`src/rtl/reader_sequencer.sv`:
```
// Paces a non-stallable character reader into a valid/ready stream.
// The reader is stopped when the FIFO fills; on restart the stream is replayed and already-delivered characters are skipped.
module reader_sequencer #(
    parameter int FIFO_DEPTH = 8,
    parameter int HIGH_WATER = 6,
    parameter int LOW_WATER  = 2,
    parameter int MAX_CHARS  = 255,
    parameter int CHAR_BITES = 8
) (
    input  logic                  clock,
    input  logic                  reset,
    input  logic                  start,
    input  logic [7:0]            page,
    output logic                  rd_state_enable,
    output logic [7:0]            rd_argument,
    input  logic                  rd_has_finished,
    input  logic [CHAR_BITES-1:0] rd_char,
    output logic [CHAR_BITES-1:0] out_char,
    output logic                  out_valid,
    input  logic                  out_ready,
    output logic                  busy,
    output logic                  done,
    output logic                  overflow
);

    localparam int AW = $clog2(FIFO_DEPTH);
    localparam int CW = AW + 1;
    localparam logic [CW-1:0] HW    = CW'(HIGH_WATER);
    localparam logic [CW-1:0] LW    = CW'(LOW_WATER);
    localparam logic [CW-1:0] FULL  = CW'(FIFO_DEPTH);
    localparam logic [7:0]    MAX_C = 8'(MAX_CHARS);

    typedef enum logic [1:0] {
        S_IDLE,
        S_RUN,
        S_PAUSE,
        S_FINISH
    } state_t;

    state_t                state_q, state_d;
    logic                  en_q;
    logic                  en_dly_q;
    logic [7:0]            arg_q, arg_d;
    logic [7:0]            delivered_q, delivered_d;
    logic [7:0]            seen_q, seen_d;
    logic                  term_q, term_d;
    logic                  ovf_q, ovf_d;
    logic [CW-1:0]         count_q, count_d;
    logic [AW-1:0]         wr_ptr_q, rd_ptr_q;
    logic [CHAR_BITES-1:0] mem_q [FIFO_DEPTH];

    logic sample_vld, replay, is_nul, capped, push, pop, nul_now, hit_max, done_c;

    always_comb begin
        state_d     = state_q;
        arg_d       = arg_q;
        delivered_d = delivered_q;
        seen_d      = seen_q;
        term_d      = term_q;
        ovf_d       = ovf_q;
        push        = 1'b0;
        nul_now     = 1'b0;
        done_c      = 1'b0;

        // en_dly_q covers the one sample still in flight after enable drops
        sample_vld = en_dly_q && !rd_has_finished && (state_q != S_IDLE);
        replay     = seen_q < delivered_q;
        is_nul     = (rd_char == '0);
        capped     = (delivered_q == MAX_C);
        pop        = (count_q != '0) && out_ready;

        if (sample_vld) begin
            if (seen_q != 8'hFF) seen_d = seen_q + 8'd1;
            if (!replay && !term_q) begin
                if (is_nul) begin
                    nul_now = 1'b1;
                    term_d  = 1'b1;
                end else if (!capped && (count_q != FULL || pop)) begin
                    push = 1'b1;
                end
            end
        end

        if (push) delivered_d = delivered_q + 8'd1;
        count_d = count_q + CW'(push) - CW'(pop);
        hit_max = push && (delivered_d == MAX_C);

        case (state_q)
            S_IDLE: begin
                if (start) begin
                    arg_d       = page;
                    delivered_d = '0;
                    seen_d      = '0;
                    term_d      = 1'b0;
                    ovf_d       = 1'b0;
                    state_d     = S_RUN;
                end
            end
            S_RUN: begin
                if (term_d || rd_has_finished || hit_max) begin
                    state_d = S_FINISH;
                    if (hit_max) ovf_d = 1'b1;
                end else if (count_d >= HW) begin
                    state_d = S_PAUSE;
                end
            end
            S_PAUSE: begin
                if (nul_now) begin
                    state_d = S_FINISH;
                end else if (hit_max) begin
                    state_d = S_FINISH;
                    ovf_d   = 1'b1;
                end else if (count_q <= LW && !en_dly_q) begin
                    // reader has been held off a full cycle, so it restarts at char 0
                    seen_d  = '0;
                    state_d = S_RUN;
                end
            end
            S_FINISH: begin
                if (count_q == '0 && !en_dly_q) begin
                    done_c  = 1'b1;
                    state_d = S_IDLE;
                end
            end
            default: state_d = S_IDLE;
        endcase
    end

    always_ff @(posedge clock) begin
        if (reset) begin
            state_q     <= S_IDLE;
            en_q        <= 1'b0;
            en_dly_q    <= 1'b0;
            arg_q       <= '0;
            delivered_q <= '0;
            seen_q      <= '0;
            term_q      <= 1'b0;
            ovf_q       <= 1'b0;
            count_q     <= '0;
            wr_ptr_q    <= '0;
            rd_ptr_q    <= '0;
            for (int i = 0; i < FIFO_DEPTH; i++) mem_q[i] <= '0;
        end else begin
            state_q     <= state_d;
            en_q        <= (state_d == S_RUN);
            en_dly_q    <= en_q;
            arg_q       <= arg_d;
            delivered_q <= delivered_d;
            seen_q      <= seen_d;
            term_q      <= term_d;
            ovf_q       <= ovf_d;
            count_q     <= count_d;
            if (push) begin
                mem_q[wr_ptr_q] <= rd_char;
                wr_ptr_q        <= wr_ptr_q + 1'b1;
            end
            if (pop) rd_ptr_q <= rd_ptr_q + 1'b1;
        end
    end

    assign rd_state_enable = en_q;
    assign rd_argument     = arg_q;
    assign out_char        = mem_q[rd_ptr_q];
    assign out_valid       = (count_q != '0);
    assign busy            = (state_q != S_IDLE);
    assign done            = done_c;
    assign overflow        = ovf_q;

endmodule

```
`config.mk`:
```
export PLATFORM = ihp-sg13g2
export DESIGN_NAME = reader_sequencer
export DESIGN_NICKNAME = d
export VERILOG_FILES = /design/src/rtl/reader_sequencer.sv
export SDC_FILE = /design/constraint.sdc
export NUM_CORES = 1
export LEC_CHECK = 0
export BUFFER_PORTS_ARGS = -buffer_cell sg13g2_buf_2
export CAP_MARGIN = 10
export CORE_UTILIZATION = 40
export CTS_CLUSTER_DIAMETER = 30
export CTS_CLUSTER_SIZE = 5
export DETAILED_ROUTE_END_ITERATION = 7
export GPL_ROUTABILITY_DRIVEN = 0
export PLACE_DENSITY = 0.64
export SLEW_MARGIN = 0
export SYNTH_ARGS = -nofsm -noshare
export SYNTH_HDL_FRONTEND = slang
export SYNTH_SLANG_ARGS = --single-unit
```
`constraint.sdc`:
```
create_clock -name clock -period 1.4 [get_ports clock]
set_input_delay 0.07 -clock clock [delete_from_list [all_inputs] [get_ports clock]]
set_output_delay 0.07 -clock clock [all_outputs]
set_load 0.1 [all_outputs]
```
* Yosys cells after proc, flatten, opt, wreduce, memory -nomap -nowiden *
Memory sizes are Yosys's and may differ from the RTL's. A register that Yosys moved wholly into a read port is not among the register bits.
Index checks and enable logic that the tools add are counted.

cells by class
  multiplexer cells = 47
  reduce and logical (&&, ||, !) cells = 25
  equality and inequality tests = 11
  order comparisons = 3
  add/subtract/negate cells = 6

operators by type and width
  operator             count
  $mux 8               10
  $mux 1               24
  $add 8x1->8 const B  2
  $eq 8x8->1 const B   2
  $pmux 8 s2           1
  $mux 2               7
  $mux 3               3
  $logic_and 1x1->1    8
  $logic_not 8->1      1
  $lt 8x8->1           1
  $ne 8x8->1 const B   1
  $pmux 2 s4           1
  $reduce_or 8->1      1
  $add 3x1->3 const B  2
  $ne 2x2->1 const B   3
  $logic_not 1->1      5
  $add 4x1->4          1
  $eq 2x1->1 const B   2
  $eq 2x2->1 const B   2
  $ge 4x3->1 const B   1
  $le 4x2->1 const B   1
  $logic_not 4->1      1
  $ne 4x4->1 const B   1
  $reduce_and 4->1     1
  8 further kinds      10

storage, ports and cells
  word-level logic and storage cells = 104
  output and inout port bits = 21
  memories kept = 1
  register bits = 40
  bits in writable memories = 64

memory list
  name   depth  width  read ports  clocked after memory_dff  wr ports  RTL line  source
  mem_q  8      8      1           1                         8         50        logic [CHAR_BITES-1:0] mem_q [FIFO_DEPTH];

* Depth between registers and ports, before layout *
Gate-level depths: netlist of run 1.

  depth after elaboration = 15
  gate-level depth with buffers = 12

* Worst setup path after synthesis of run 1 *
No wires, ideal clock.

  kind = reg2reg
  start point = register count_q[1]
  end point = register state_q[1]
  data required time = 1.281 ns
  arrival = 2.431 ns
  cell stages (with the launch flop) = 7
  path slack = -1.149 ns
  library setup time = 0.119 ns
  cells stage by stage = dfrbpq_1 > buf_1 > nor2_1 > nand2_1 > nor3_1 > nor3_1 > and3_1

on the way
  longest elaborated chain between the ends = 14
  elaborated cells on any way between the ends = 27
  classes of those cells = add/sub (2); order compare (2); eq/ne (2); mux (12); reduce/logical (9)

RTL lines
  element                                          RTL line  source
  start, declared                                  48        logic [CW-1:0] count_q, count_d;
  start signal, assigned                           152       count_q <= count_d;
  $reduce_bool 4->1 *                              n/a
  net out_valid                                    19        output logic out_valid,
  $logic_and 1x1->1 *                              70        pop = (count_q != '0) && out_ready;
  $logic_or 1x1->1                                 78        end else if (!capped && (count_q != FULL || pop)) begin
  $logic_and 1x1->1                                78
  $mux 1                                           78
  $mux 1                                           75        if (is_nul) begin
  $mux 1                                           74        if (!replay && !term_q) begin
  $mux 1                                           72        if (sample_vld) begin
  $add 4x1->4 or $mux 8 (tied branches)            85, 84
  $sub 4x1->4 or $eq 8x8->1 (tied branches)        85, 86
  $ge 4x3->1 or $logic_and 1x1->1 (tied branches)  103, 86
  $mux 2 (tied with other cells)                   103       end else if (count_d >= HW) begin
  $mux 2, on equally long branches                 100, 108
  $pmux 2 s4 *                                     88        case (state_q)
  end signal, assigned                             144       state_q <= state_d;
  end, declared                                    40        state_t state_q, state_d;

The timed path passes the listed nets; every way through them passes the cells marked *.
A chain may end at the register's enable or synchronous reset.

* Worst setup path in the final report of run 1 *
  start point = register seen_q[7]
  end point = register state_q[0]

on the way
  longest elaborated chain between the ends = 11
  elaborated cells on any way between the ends = 22
  classes of those cells = add/sub (2); order compare (2); eq/ne (1); mux (12); reduce/logical (5)

RTL lines
  element                                          RTL line  source
  start, declared                                  45        logic [7:0] seen_q, seen_d;
  start signal, assigned                           149       seen_q <= seen_d;
  $lt 8x8->1 *                                     67        replay = seen_q < delivered_q;
  $logic_not 1->1 *                                74
  $logic_and 1x1->1 *                              74
  $mux 1                                           74
  $mux 1                                           72
  $add 4x1->4 or $mux 8 (tied branches)            85, 84
  $sub 4x1->4 or $eq 8x8->1 (tied branches)        85, 86
  $ge 4x3->1 or $logic_and 1x1->1 (tied branches)  103, 86
  $mux 2 (tied with other cells)                   103
  $mux 2, on equally long branches                 100, 108
  $pmux 2 s4 *                                     88

Mark *: on every way between the ends. The rest lies on a longest branch, timed or not.

==> results_dict.tcl, run 1 <==
set metrics [dict create \
    run_status "complete, but fails checks" \
    violations "max-fanout violations, negative setup slack" \
    crit_path_max_incr_delay_ps 190 \
    h-tree-depth 4 \
    ant_nets 0 \
    num_vias 4360 \
    nNetsFinal 793 \
    syn-instance-count 547 \
    synth_xor_area_share_pct 2.254 \
    min_path_type "primary input to register" \
    internal-power_w 0.006159 \
    numCtsBuffers 17 \
    period_needed_ps 1536 \
    initial_core_util_pct 40.61 \
    cap_viol_max_count 0 \
    power.leakage_nw 845.2 \
    seq_area_frac_synth_pct 50.86 \
    cp_max_fo 4 \
    clockPowerShare_pct 34.5 \
    gr-total-overflow 0 \
    skew_ps 9.453 \
    place_ws_ps -148.5 \
    crit_chain "nor2b_1 > a221oi_1 > and4_1 > a221oi_1 > buf_2 > and2_2 > buf_1 > buf_8 > a22oi_1 > o21ai_1 > nand3_1" \
    synth_area_per_cell_um2 18.84 \
    min_from "reset" \
    grt_pass1_wl_mm 29.68 \
    cp-start-kind "register" \
    power_w 0.007516 \
    syn_to_final_growth_pct 25.72 \
    cts_buffer_depth 2 \
    max_freq_ghz 0.6509 \
    synthMuxAreaShare_pct 17.18 \
    cts.clk_slew.worst_paths_ps 30 \
    synth_cell_type_count 33 \
    dieHeight_um 195.5 \
    route.detailed.drc 0 \
    sw_frac_of_total_pct 18.04 \
    taps 0 \
    hold_violations 0 \
    yosys_warnings 1 \
    antenna_cells 0 \
    rows 42 \
    drv_fanout 1 \
    setup.worst_path.start "seen_q[7]" \
    drt_iter0_drc 201 \
    power.density_mw_per_mm2 580.1 \
    p_sw_w 0.001356 \
    drt_first_pass_iters 4 \
    drive_gt1_share_pct 14.32 \
    hpwl_mm 13.97 \
    final_cell_mix "tiehi, dfrbpq_1, buf_1" \
    arrival_ps 1710 \
    die_w_um 195.5 \
    max_slew_margin_pct 87.11 \
    antenna_found_initial 0 \
    timing.rr.start "seen_q[7]" \
    setup-violations-final 78 \
    clock-sinks 107 \
    core_mm2 0.02538 \
    synth_compound_area_share_pct 5.826 \
    root_buffer "buf_8" \
    port_buffers 41 \
    critPathCaptureType "register" \
    sequentialPowerShare_pct 56.7 \
    synth-simple-area-share_pct 18.59 \
    grt_pass1_vias 4508 \
    dieArea_mm2 0.03823 \
    peakVddDrop_uv 12600 \
    setup_slack_ps -136.4 \
    comb_power_share_pct 8.8 \
    critical-path-slowest-cell "a221oi_1" \
    worst_pin_slew_ps 323.2 \
    grt_util_all_layers_pct 6.700 \
    cp_common_cell "a221oi_1" \
    fin_crit_sh_pct 109.7 \
    finish.utilization_pct 51.06 \
    rsz0062_at_grt "yes" \
    synthFlopType "dfrbpq_1" \
    layout_commonest_cell "tiehi" \
    grt_max_degree 17 \
    ioPinCount 42 \
    cts_tree "built" \
    clock_latency_ps 300 \
    nFillCells 1452 \
    viasPerCell 5.626 \
    path_class "register to register" \
    maxSlewViolCount 0 \
    crit_required_ps 1570 \
    wire_per_inst_um 24.19 \
    ys_ff_latch 107 \
    drt-total-wl_mm 18.74 \
    synthesis.area_mm2 0.01031 \
    synth_comb_area_leader "simple AND/OR/NAND/NOR gates" \
]
==> cell type report <==
cell class | count | area [um^2] | share of cell area (%)
repair buffers | 150 | 1493 | 11.53
multi-input cells | 375 | 4578 | 35.33
inverters | 14 | 81.65 | 0.6302
clock inverters | 5 | 27.22 | 0.2101
tie cells | 107 | 776.6 | 5.994
flip-flops and latches | 107 | 5251 | 40.53
clock buffers | 17 | 749.3 | 5.784
==> worst paths after layout <==
check,to,cells past startpoint,slack (ps)
worst min register to register,overflow,2,290
worst max-delay path,state_q[0],11,-140
worst max register to register,state_q[0],11,-140
worst min-delay path,mem_q[3][2],3,80
==> cell families after synthesis <==
logic type / after synthesis
xor+xnor: 16
mux: 80
compound gates: 62
flops: 107
simple gates: 217
buf+inv: 64
other cells: 1
==> synthesized netlist by cell type (10+ instances only) <==
| cell type | number | area share (%) |
|---|---|---|
| inv_1 | 14 | 0.74 |
| nand2b_1 | 12 | 1.1 |
| nand4_1 | 10 | 1.1 |
| dfrbpq_1 | 107 | 51 |
| nand2_1 | 44 | 3.1 |
| xor2_1 | 10 | 1.4 |
| nand3_1 | 15 | 1.3 |
| buf_1 | 36 | 2.5 |
| mux2_1 | 64 | 11 |
| mux4_1 | 16 | 5.9 |
| o21ai_1 | 15 | 1.3 |
| nor2b_1 | 61 | 5.4 |
| nor2_1 | 36 | 2.5 |
| a21oi_1 | 36 | 3.2 |
==> power groups by stage <==
| stage | clock [W] | sequential, W | combinational [W] |
|---|---|---|---|
| floorplan | 0 | 0.00438 | 0.000407 |
| global placement | 0 | 0.00430 | 0.000612 |
| detailed placement | 0 | 0.00430 | 0.000619 |
| CTS | 0.00265 | 0.00426 | 0.000650 |
| global route | 0.00276 | 0.00427 | 0.000713 |
| finish | 0.00259 | 0.00426 | 0.000659 |
==> state kept, by name, indices dropped and copies added (netlist names), named ones only <==
| name | flops |
|---|---|
| count_q | 4 |
| delivered_q | 8 |
| en_dly_q | 1 |
| mem_q | 64 |
| overflow | 1 |
| rd_argument | 8 |
| rd_ptr_q | 3 |
| rd_state_enable | 1 |
| seen_q | 8 |
| state_q | 2 |
| term_q | 1 |
| wr_ptr_q | 3 |
==> stage by stage <==
stage	hold WS (ps)	area, um^2	TNS [ps]	std cells
after global routing	70.24	12960	-16240	775
after detailed placement	247.9	11800	-7524	735
after CTS	58.34	12890	-7647	775
final	75.22	12960	-5711	775
after global placement	241.8	11800	-5294	735
after floorplan	175.8	11170	-4662	653
==> worst max-delay path, delay by kind of cell, from the launching register on <==
kind                   cells  cell delay (ps)
and+or+nand+nor            4              470
AOI/OAI and AO/OA          4              440
buffers and inverters      3              330
DFF                        1              180
==> routing by layer <==
layer / GRT usage (%) / share of wire [%] / up-vias / routed length [um]
Metal5: 0 / 0 / - / 0
Metal4: 0 / 2.9 / 0 / 546
Metal3: 9.872 / 41 / 81 / 7619
Metal2: 17.83 / 56 / 1964 / 10580
Metal1: - / - / 2315 / -
==> what timing repair did <==
item                                    CTS  global route
gates resized for setup                  17            16
endpoints found under the setup margin   88            85
setup buffers                            12             3
pin swaps                                15            14
hold buffers                              8             0
hold endpoints to repair                  8             0
(Power assumes the default switching activity.)
==> run 2: changes to the inputs <==
==> constraint.sdc (replaced) <==
create_clock -name clock -period 1.4 [get_ports clock]
set_input_delay 0.07 -clock clock [delete_from_list [all_inputs] [get_ports clock]]
set_output_delay 0.07 -clock clock [all_outputs]
set_load 0.005 [all_outputs]
==> run 2 against run 1 <==
Effect of this change: critical path depth fell by 1; sequential share of layout area grew 0.20 points; fmax increased by 3.2%; clock power is essentially flat; count of clock-buffer cells in the layout unchanged; the run still ends with max-fanout violations, negative setup slack unresolved; final area decreased by 0.53%; total power down 2.6%; worst hold slack gained 7.6 ps; first-iteration DRC count fell by 21%; combinational power decreased by 29%; global-route usage hardly changed; cell count grew 0.13%.
==> results_dict.tcl, run 2 (same netlist as run 1, synthesis figures left out) <==
set metrics [dict create \
    max_freq_ghz 0.6715 \
    hpwl_mm 13.74 \
    cp-start-kind "register" \
    internal-power_w 0.006148 \
    wl_metal2_mm 10.06 \
    drive_gt1_share_pct 13.53 \
    hold_violations 0 \
    layout.cells.non_filler 776 \
    top_register "mem_q" \
    h-tree-depth 4 \
    dieHeight_um 195.5 \
    viasPerCell 5.495 \
    dieArea_mm2 0.03823 \
    worst_pin_slew_ps 309.7 \
    antenna_found_initial 0 \
    whs_path_depth 4 \
    antenna_cells 0 \
    fin_crit_sh_pct 106.4 \
    max_slew_margin_pct 87.65 \
    nNetsFinal 794 \
    reg2reg_slack_ps -90 \
    final_cell_mix "tiehi, dfrbpq_1, buf_1" \
    p_sw_w 0.001173 \
    core_mm2 0.02538 \
    wire_per_inst_um 23.68 \
    clock_latency_ps 300 \
    cts_tree "built" \
    critPathCaptureType "register" \
    power.leakage_nw 849.1 \
    layout_commonest_cell "tiehi" \
    sw_frac_of_total_pct 16.02 \
    skew_ps 3.779 \
    clock-sinks 107 \
    wl_metal3_mm 7.930 \
    path_class "register to register" \
    initial_core_util_pct 40.61 \
    drt_iter0_drc 158 \
    peakVddDrop_uv 89850 \
    grt_pass1_wl_mm 29.33 \
    ff2ff_path_depth 10 \
    power_w 0.007321 \
    numCtsBuffers 17 \
    grt_max_degree 17 \
    num_vias 4264 \
    clockPowerShare_pct 35.5 \
    gr-total-overflow 0 \
    ant_nets 0 \
    maxSlewViolCount 0 \
    crit_required_ps 1570 \
    sequentialPowerShare_pct 58.1 \
    cts_buffer_depth 2 \
    cp_max_fo 4 \
    dp.cells 736 \
    holdWs_ps 82.78 \
    comb_power_share_pct 6.4 \
    root_buffer "buf_8" \
    taps 0 \
    timing.rr.start "seen_q[7]" \
    power.density_mw_per_mm2 568.1 \
    ioPinCount 42 \
    cts.clk_slew.worst_paths_ps 30 \
    run_status "complete, but fails checks" \
    die_w_um 195.5 \
    setup-violations-final 73 \
    rsz0062_at_grt "yes" \
    period_needed_ps 1489 \
    min_path_type "primary input to register" \
    grt_util_all_layers_pct 6.654 \
    multi_input_area_mm2 0.004551 \
    cap_viol_max_count 0 \
    drt-total-wl_mm 18.38 \
    grt_pass1_vias 4516 \
    route.metal4.wl_um 389 \
    arrival_ps 1660 \
    r2r-end "delivered_q[5]" \
    regArea_mm2 0.005249 \
    drt_first_pass_iters 7 \
    drv_fanout 1 \
    finish.utilization_pct 50.79 \
    route.detailed.drc 0 \
    nFillCells 1450 \
    largest_reg_flops 64 \
    min_to "term_q" \
    rows 42 \
    min_from "start" \
    port_buffers 41 \
    syn_to_final_growth_pct 25.05 \
    setup_slack_ps -89.31 \
    violations "max-fanout violations, negative setup slack" \
]
==> run 2: cell count changes in the layout (fill, tap and decap cells not counted), moves of 3 or more <==
cell,previous run,this run
buf_8,13,9
nor2_2,6,2
buf_2,47,52
nor2_1,32,36
a21oi_1,32,35
a21oi_2,4,1
==> run 2: routing by layer <==
layer,part of all wire (%),GRT usage (%)
Metal2,55,17.08
Metal3,43,10.29
Metal4,2.1,0
Metal5,0,0
==> run 2: stage by stage <==
step	cell area [um^2]	TNS, ps	setup slack (ps)
after floorplan	11090	-4297	-90.41
after global placement	11770	-1799	-88.32
after detailed placement	11770	-4279	-133.9
after CTS	12850	-3321	-89.40
after global routing	12890	-14690	-226.9
final	12890	-2857	-89.31
==> run 2: final cells by class <==
type / count / share of cell area [%]
Sequential cell: 107 / 40.73
Multi-Input combinational cell: 375 / 35.31
Timing Repair Buffer: 151 / 11.28
Tie cell: 107 / 6.026
Clock buffer: 17 / 5.814
Inverter: 14 / 0.6335
Clock inverter: 5 / 0.2112
==> run 2: worst max-delay path by stage <==
stage	from	end	depth (start not counted)	slack (ps)
final	seen_q[7]	delivered_q[5]	10	-90
after global routing	seen_q[7]	mem_q[4][2]	9	-230
after CTS	seen_q[7]	mem_q[1][1]	9	-90
after detailed placement	delivered_q[3]	delivered_q[6]	9	-130
after global placement	seen_q[7]	state_q[0]	10	-90
after floorplan	state_q[0]	mem_q[2][0]	12	-90
==> run 2: power groups by stage <==
stage | Combinational, W | Clock (W) | Sequential [W]
after global routing | 0.000527 | 0.00277 | 0.00425
after CTS | 0.000466 | 0.00266 | 0.00425
after detailed placement | 0.000440 | 0 | 0.00429
final | 0.000468 | 0.00260 | 0.00425
after floorplan | 0.000312 | 0 | 0.00428
after global placement | 0.000432 | 0 | 0.00429
==> run 2: worst max-delay path, stage by stage (launching register included) <==
cell,delay (ps)
dfrbpq_1,180
nor2b_2,100
a221oi_1,50
buf_1,90
a221oi_1,220
buf_2,140
and2_2,130
nand4_1,180
buf_1,120
xnor2_1,90
nor2_1,60
==> run 2: timing repair <==
| item | in CTS | in global routing |
|---|---|---|
| endpoints found under the setup margin | 82 | 86 |
| hold buffers | 9 | 0 |
| setup buffers | 9 | 2 |
| pin swaps | 13 | 11 |
| endpoints found under the hold margin | 9 | 0 |
| resized for setup | 22 | 8 |
==> run 3: changes to the inputs <==
--- a/config.mk
+++ b/config.mk
@@ -7,13 +7,14 @@
 export LEC_CHECK = 0
 export BUFFER_PORTS_ARGS = -buffer_cell sg13g2_buf_2
 export CAP_MARGIN = 10
-export CORE_UTILIZATION = 40
+export CORE_UTILIZATION = 54
 export CTS_CLUSTER_DIAMETER = 30
 export CTS_CLUSTER_SIZE = 5
 export DETAILED_ROUTE_END_ITERATION = 7
 export GPL_ROUTABILITY_DRIVEN = 0
-export PLACE_DENSITY = 0.64
-export SLEW_MARGIN = 0
+export PLACE_DENSITY = 0.82
+export SLEW_MARGIN = 20
 export SYNTH_ARGS = -nofsm -noshare
 export SYNTH_HDL_FRONTEND = slang
 export SYNTH_SLANG_ARGS = --single-unit
+export TNS_END_PERCENT = 50
==> run 3 against run 2 <==
Effect of this change: sequential share of layout area up 1.1 points; register-to-register slack got worse by 20 ps; combinational power barely moved; global-route usage rose by 1.7 points; sequential cell count did not move; worst hold slack got worse by 40 ps; via count is 1.8% higher; largest cell class unchanged; the flow still finishes with violations (max-fanout violations, negative setup slack).
==> results_dict.tcl, run 3 (same netlist as run 1, synthesis figures left out) <==
set metrics [dict create \
    cap_viol_max_count 0 \
    grt_util_all_layers_pct 8.305 \
    fin_crit_sh_pct 108.0 \
    route.metal4.wl_um 508 \
    numCtsBuffers 17 \
    setup_slack_ps -112.1 \
    crit_required_ps 1620 \
    core_mm2 0.01875 \
    drt_iter0_drc 276 \
    grt_max_degree 17 \
    antenna_cells 0 \
    cpLargestDelayFamily "simple AND/OR/NAND/NOR gates" \
    dieHeight_um 173.1 \
    power.leakage_nw 462.4 \
    timing.setup.tns_ps -4548 \
    cts.clk_slew.worst_paths_ps 40 \
    port_buffers 41 \
    grt_pass1_wl_mm 29.19 \
    cp_max_fo 8 \
    design_area_mm2 0.01254 \
    layout.cells.non_filler 775 \
    period_needed_ps 1512 \
    dp.cells 737 \
    clock_latency_ps 340 \
    drive_gt1_share_pct 13.55 \
    layout_commonest_cell "tiehi" \
    regArea_mm2 0.005251 \
    run_status "complete, but fails checks" \
    hold_violations 0 \
    path_class "register to register" \
    crit_path_max_incr_delay_ps 190 \
    drt-total-wl_mm 17.98 \
    path_buf_inv 2 \
    hpwl_mm 13.56 \
    clock-sinks 107 \
    multi_input_area_mm2 0.004563 \
    root_buffer "buf_4" \
    crit_chain "nor2b_2 > a221oi_1 > and4_1 > a221oi_1 > buf_2 > nand2_2 > nor2_2 > nand4_1 > buf_8 > mux2_1" \
    die_w_um 173.1 \
    cp-start-kind "register" \
    maxSlewViolCount 0 \
    rows 36 \
    placed_cell_area_mm2 0.01184 \
    viasPerCell 5.601 \
    antenna_found_initial 0 \
    drv_fanout 1 \
    gr-total-overflow 0 \
    ant_nets 0 \
    cts_buffer_depth 2 \
    nNetsFinal 793 \
    syn_to_final_growth_pct 21.73 \
    ioPinCount 42 \
    taps 0 \
    wl_metal2_mm 10.12 \
    power_w 0.006304 \
    cts_tree "built" \
    rsz0062_at_grt "yes" \
    wire_per_inst_um 23.20 \
    arrival_ps 1730 \
    critical-path-slowest-cell "dfrbpq_2" \
    top_register "mem_q" \
    finish.utilization_pct 66.92 \
    min_path_type "primary input to register" \
    cp_common_cell "a221oi_1" \
    dieArea_mm2 0.02998 \
    setup-violations-final 73 \
    max_slew_margin_pct 87.68 \
    peakVddDrop_uv 5239 \
    num_vias 4341 \
    power.density_mw_per_mm2 502.5 \
    nFillCells 874 \
    h-tree-depth 4 \
    route.detailed.drc 0 \
    max_freq_ghz 0.6613 \
    initial_core_util_pct 54.97 \
    reg2reg_slack_ps -110 \
    violations "max-fanout violations, negative setup slack" \
    final_cell_mix "tiehi, dfrbpq_1, buf_1" \
    largest_reg_flops 64 \
    wl_metal3_mm 7.346 \
    critPathCaptureType "register" \
    grt_pass1_vias 4471 \
    skew_ps 4.058 \
    worst_pin_slew_ps 309.0 \
    drt_first_pass_iters 4 \
]
==> run 3: cell types whose count changed in the layout (fill, tap and decap cells not counted), moves of 2 or more <==
cell / previous run / this run
buf_16: 16 / 0
buf_2: 52 / 54
buf_4: 7 / 2
buf_8: 9 / 27
nand2_1: 41 / 43
nand2_2: 4 / 2
==> run 3: layout make-up <==
| type | instances | share of cell area (%) |
|---|---|---|
| Timing Repair Buffer | 150 | 11.60 |
| Tie cell | 107 | 6.190 |
| Multi-Input combinational cell | 375 | 36.38 |
| Sequential cell | 107 | 41.86 |
| Clock buffer | 17 | 3.124 |
| Clock inverter | 5 | 0.2170 |
| Inverter | 14 | 0.6364 |
==> run 3: repair_timing <==
action                                 4_1_cts  5_1_grt
endpoints found under the hold margin       10        0
hold buffers                                 9        0
pin swaps                                   12        7
setup buffers                                3        4
gates resized for setup                     11       15
setup endpoints to repair                   86       89
==> run 3: tightest hold or removal path, stage by stage <==
cell and delay, ps:
buf_2 70, nand2_1 60, nand2_1 90, nor2_1 60
==> run 3: metal layers <==
metal / GRT usage [%] / vias to the layer above / part of all wire (%)
Metal1: - / 2310 / -
Metal2: 22.43 / 1947 / 56
Metal3: 11.96 / 84 / 41
Metal4: 0.1049 / 0 / 2.8
Metal5: 0 / - / 0
==> run 3: path summary, 6_finish.rpt <==
| kind | from | end | depth (start not counted) |
|---|---|---|---|
| worst min-delay path | start | overflow | 4 |
| worst max-delay path | seen_q[7] | mem_q[5][6] | 10 |
| worst max register to register | seen_q[7] | mem_q[5][6] | 10 |
| worst min register to register | rd_state_enable | en_dly_q | 1 |
==> run 3: stage by stage <==
step	worst slack (ps)	hold WS, ps
2_1_floorplan	-90.41	175.8
3_3_place_gp	-89.89	240.1
3_5_place_dp	-217.2	246.2
4_1_cts	-100.2	26.16
5_1_grt	-243.8	44.80
6_report	-112.1	42.43
==> run 3: power breakdown <==
part,internal [W],switching (W)
clock,0.000873,0.000714
combinational,0.000200,0.000266
sequential,0.00422,0.0000317
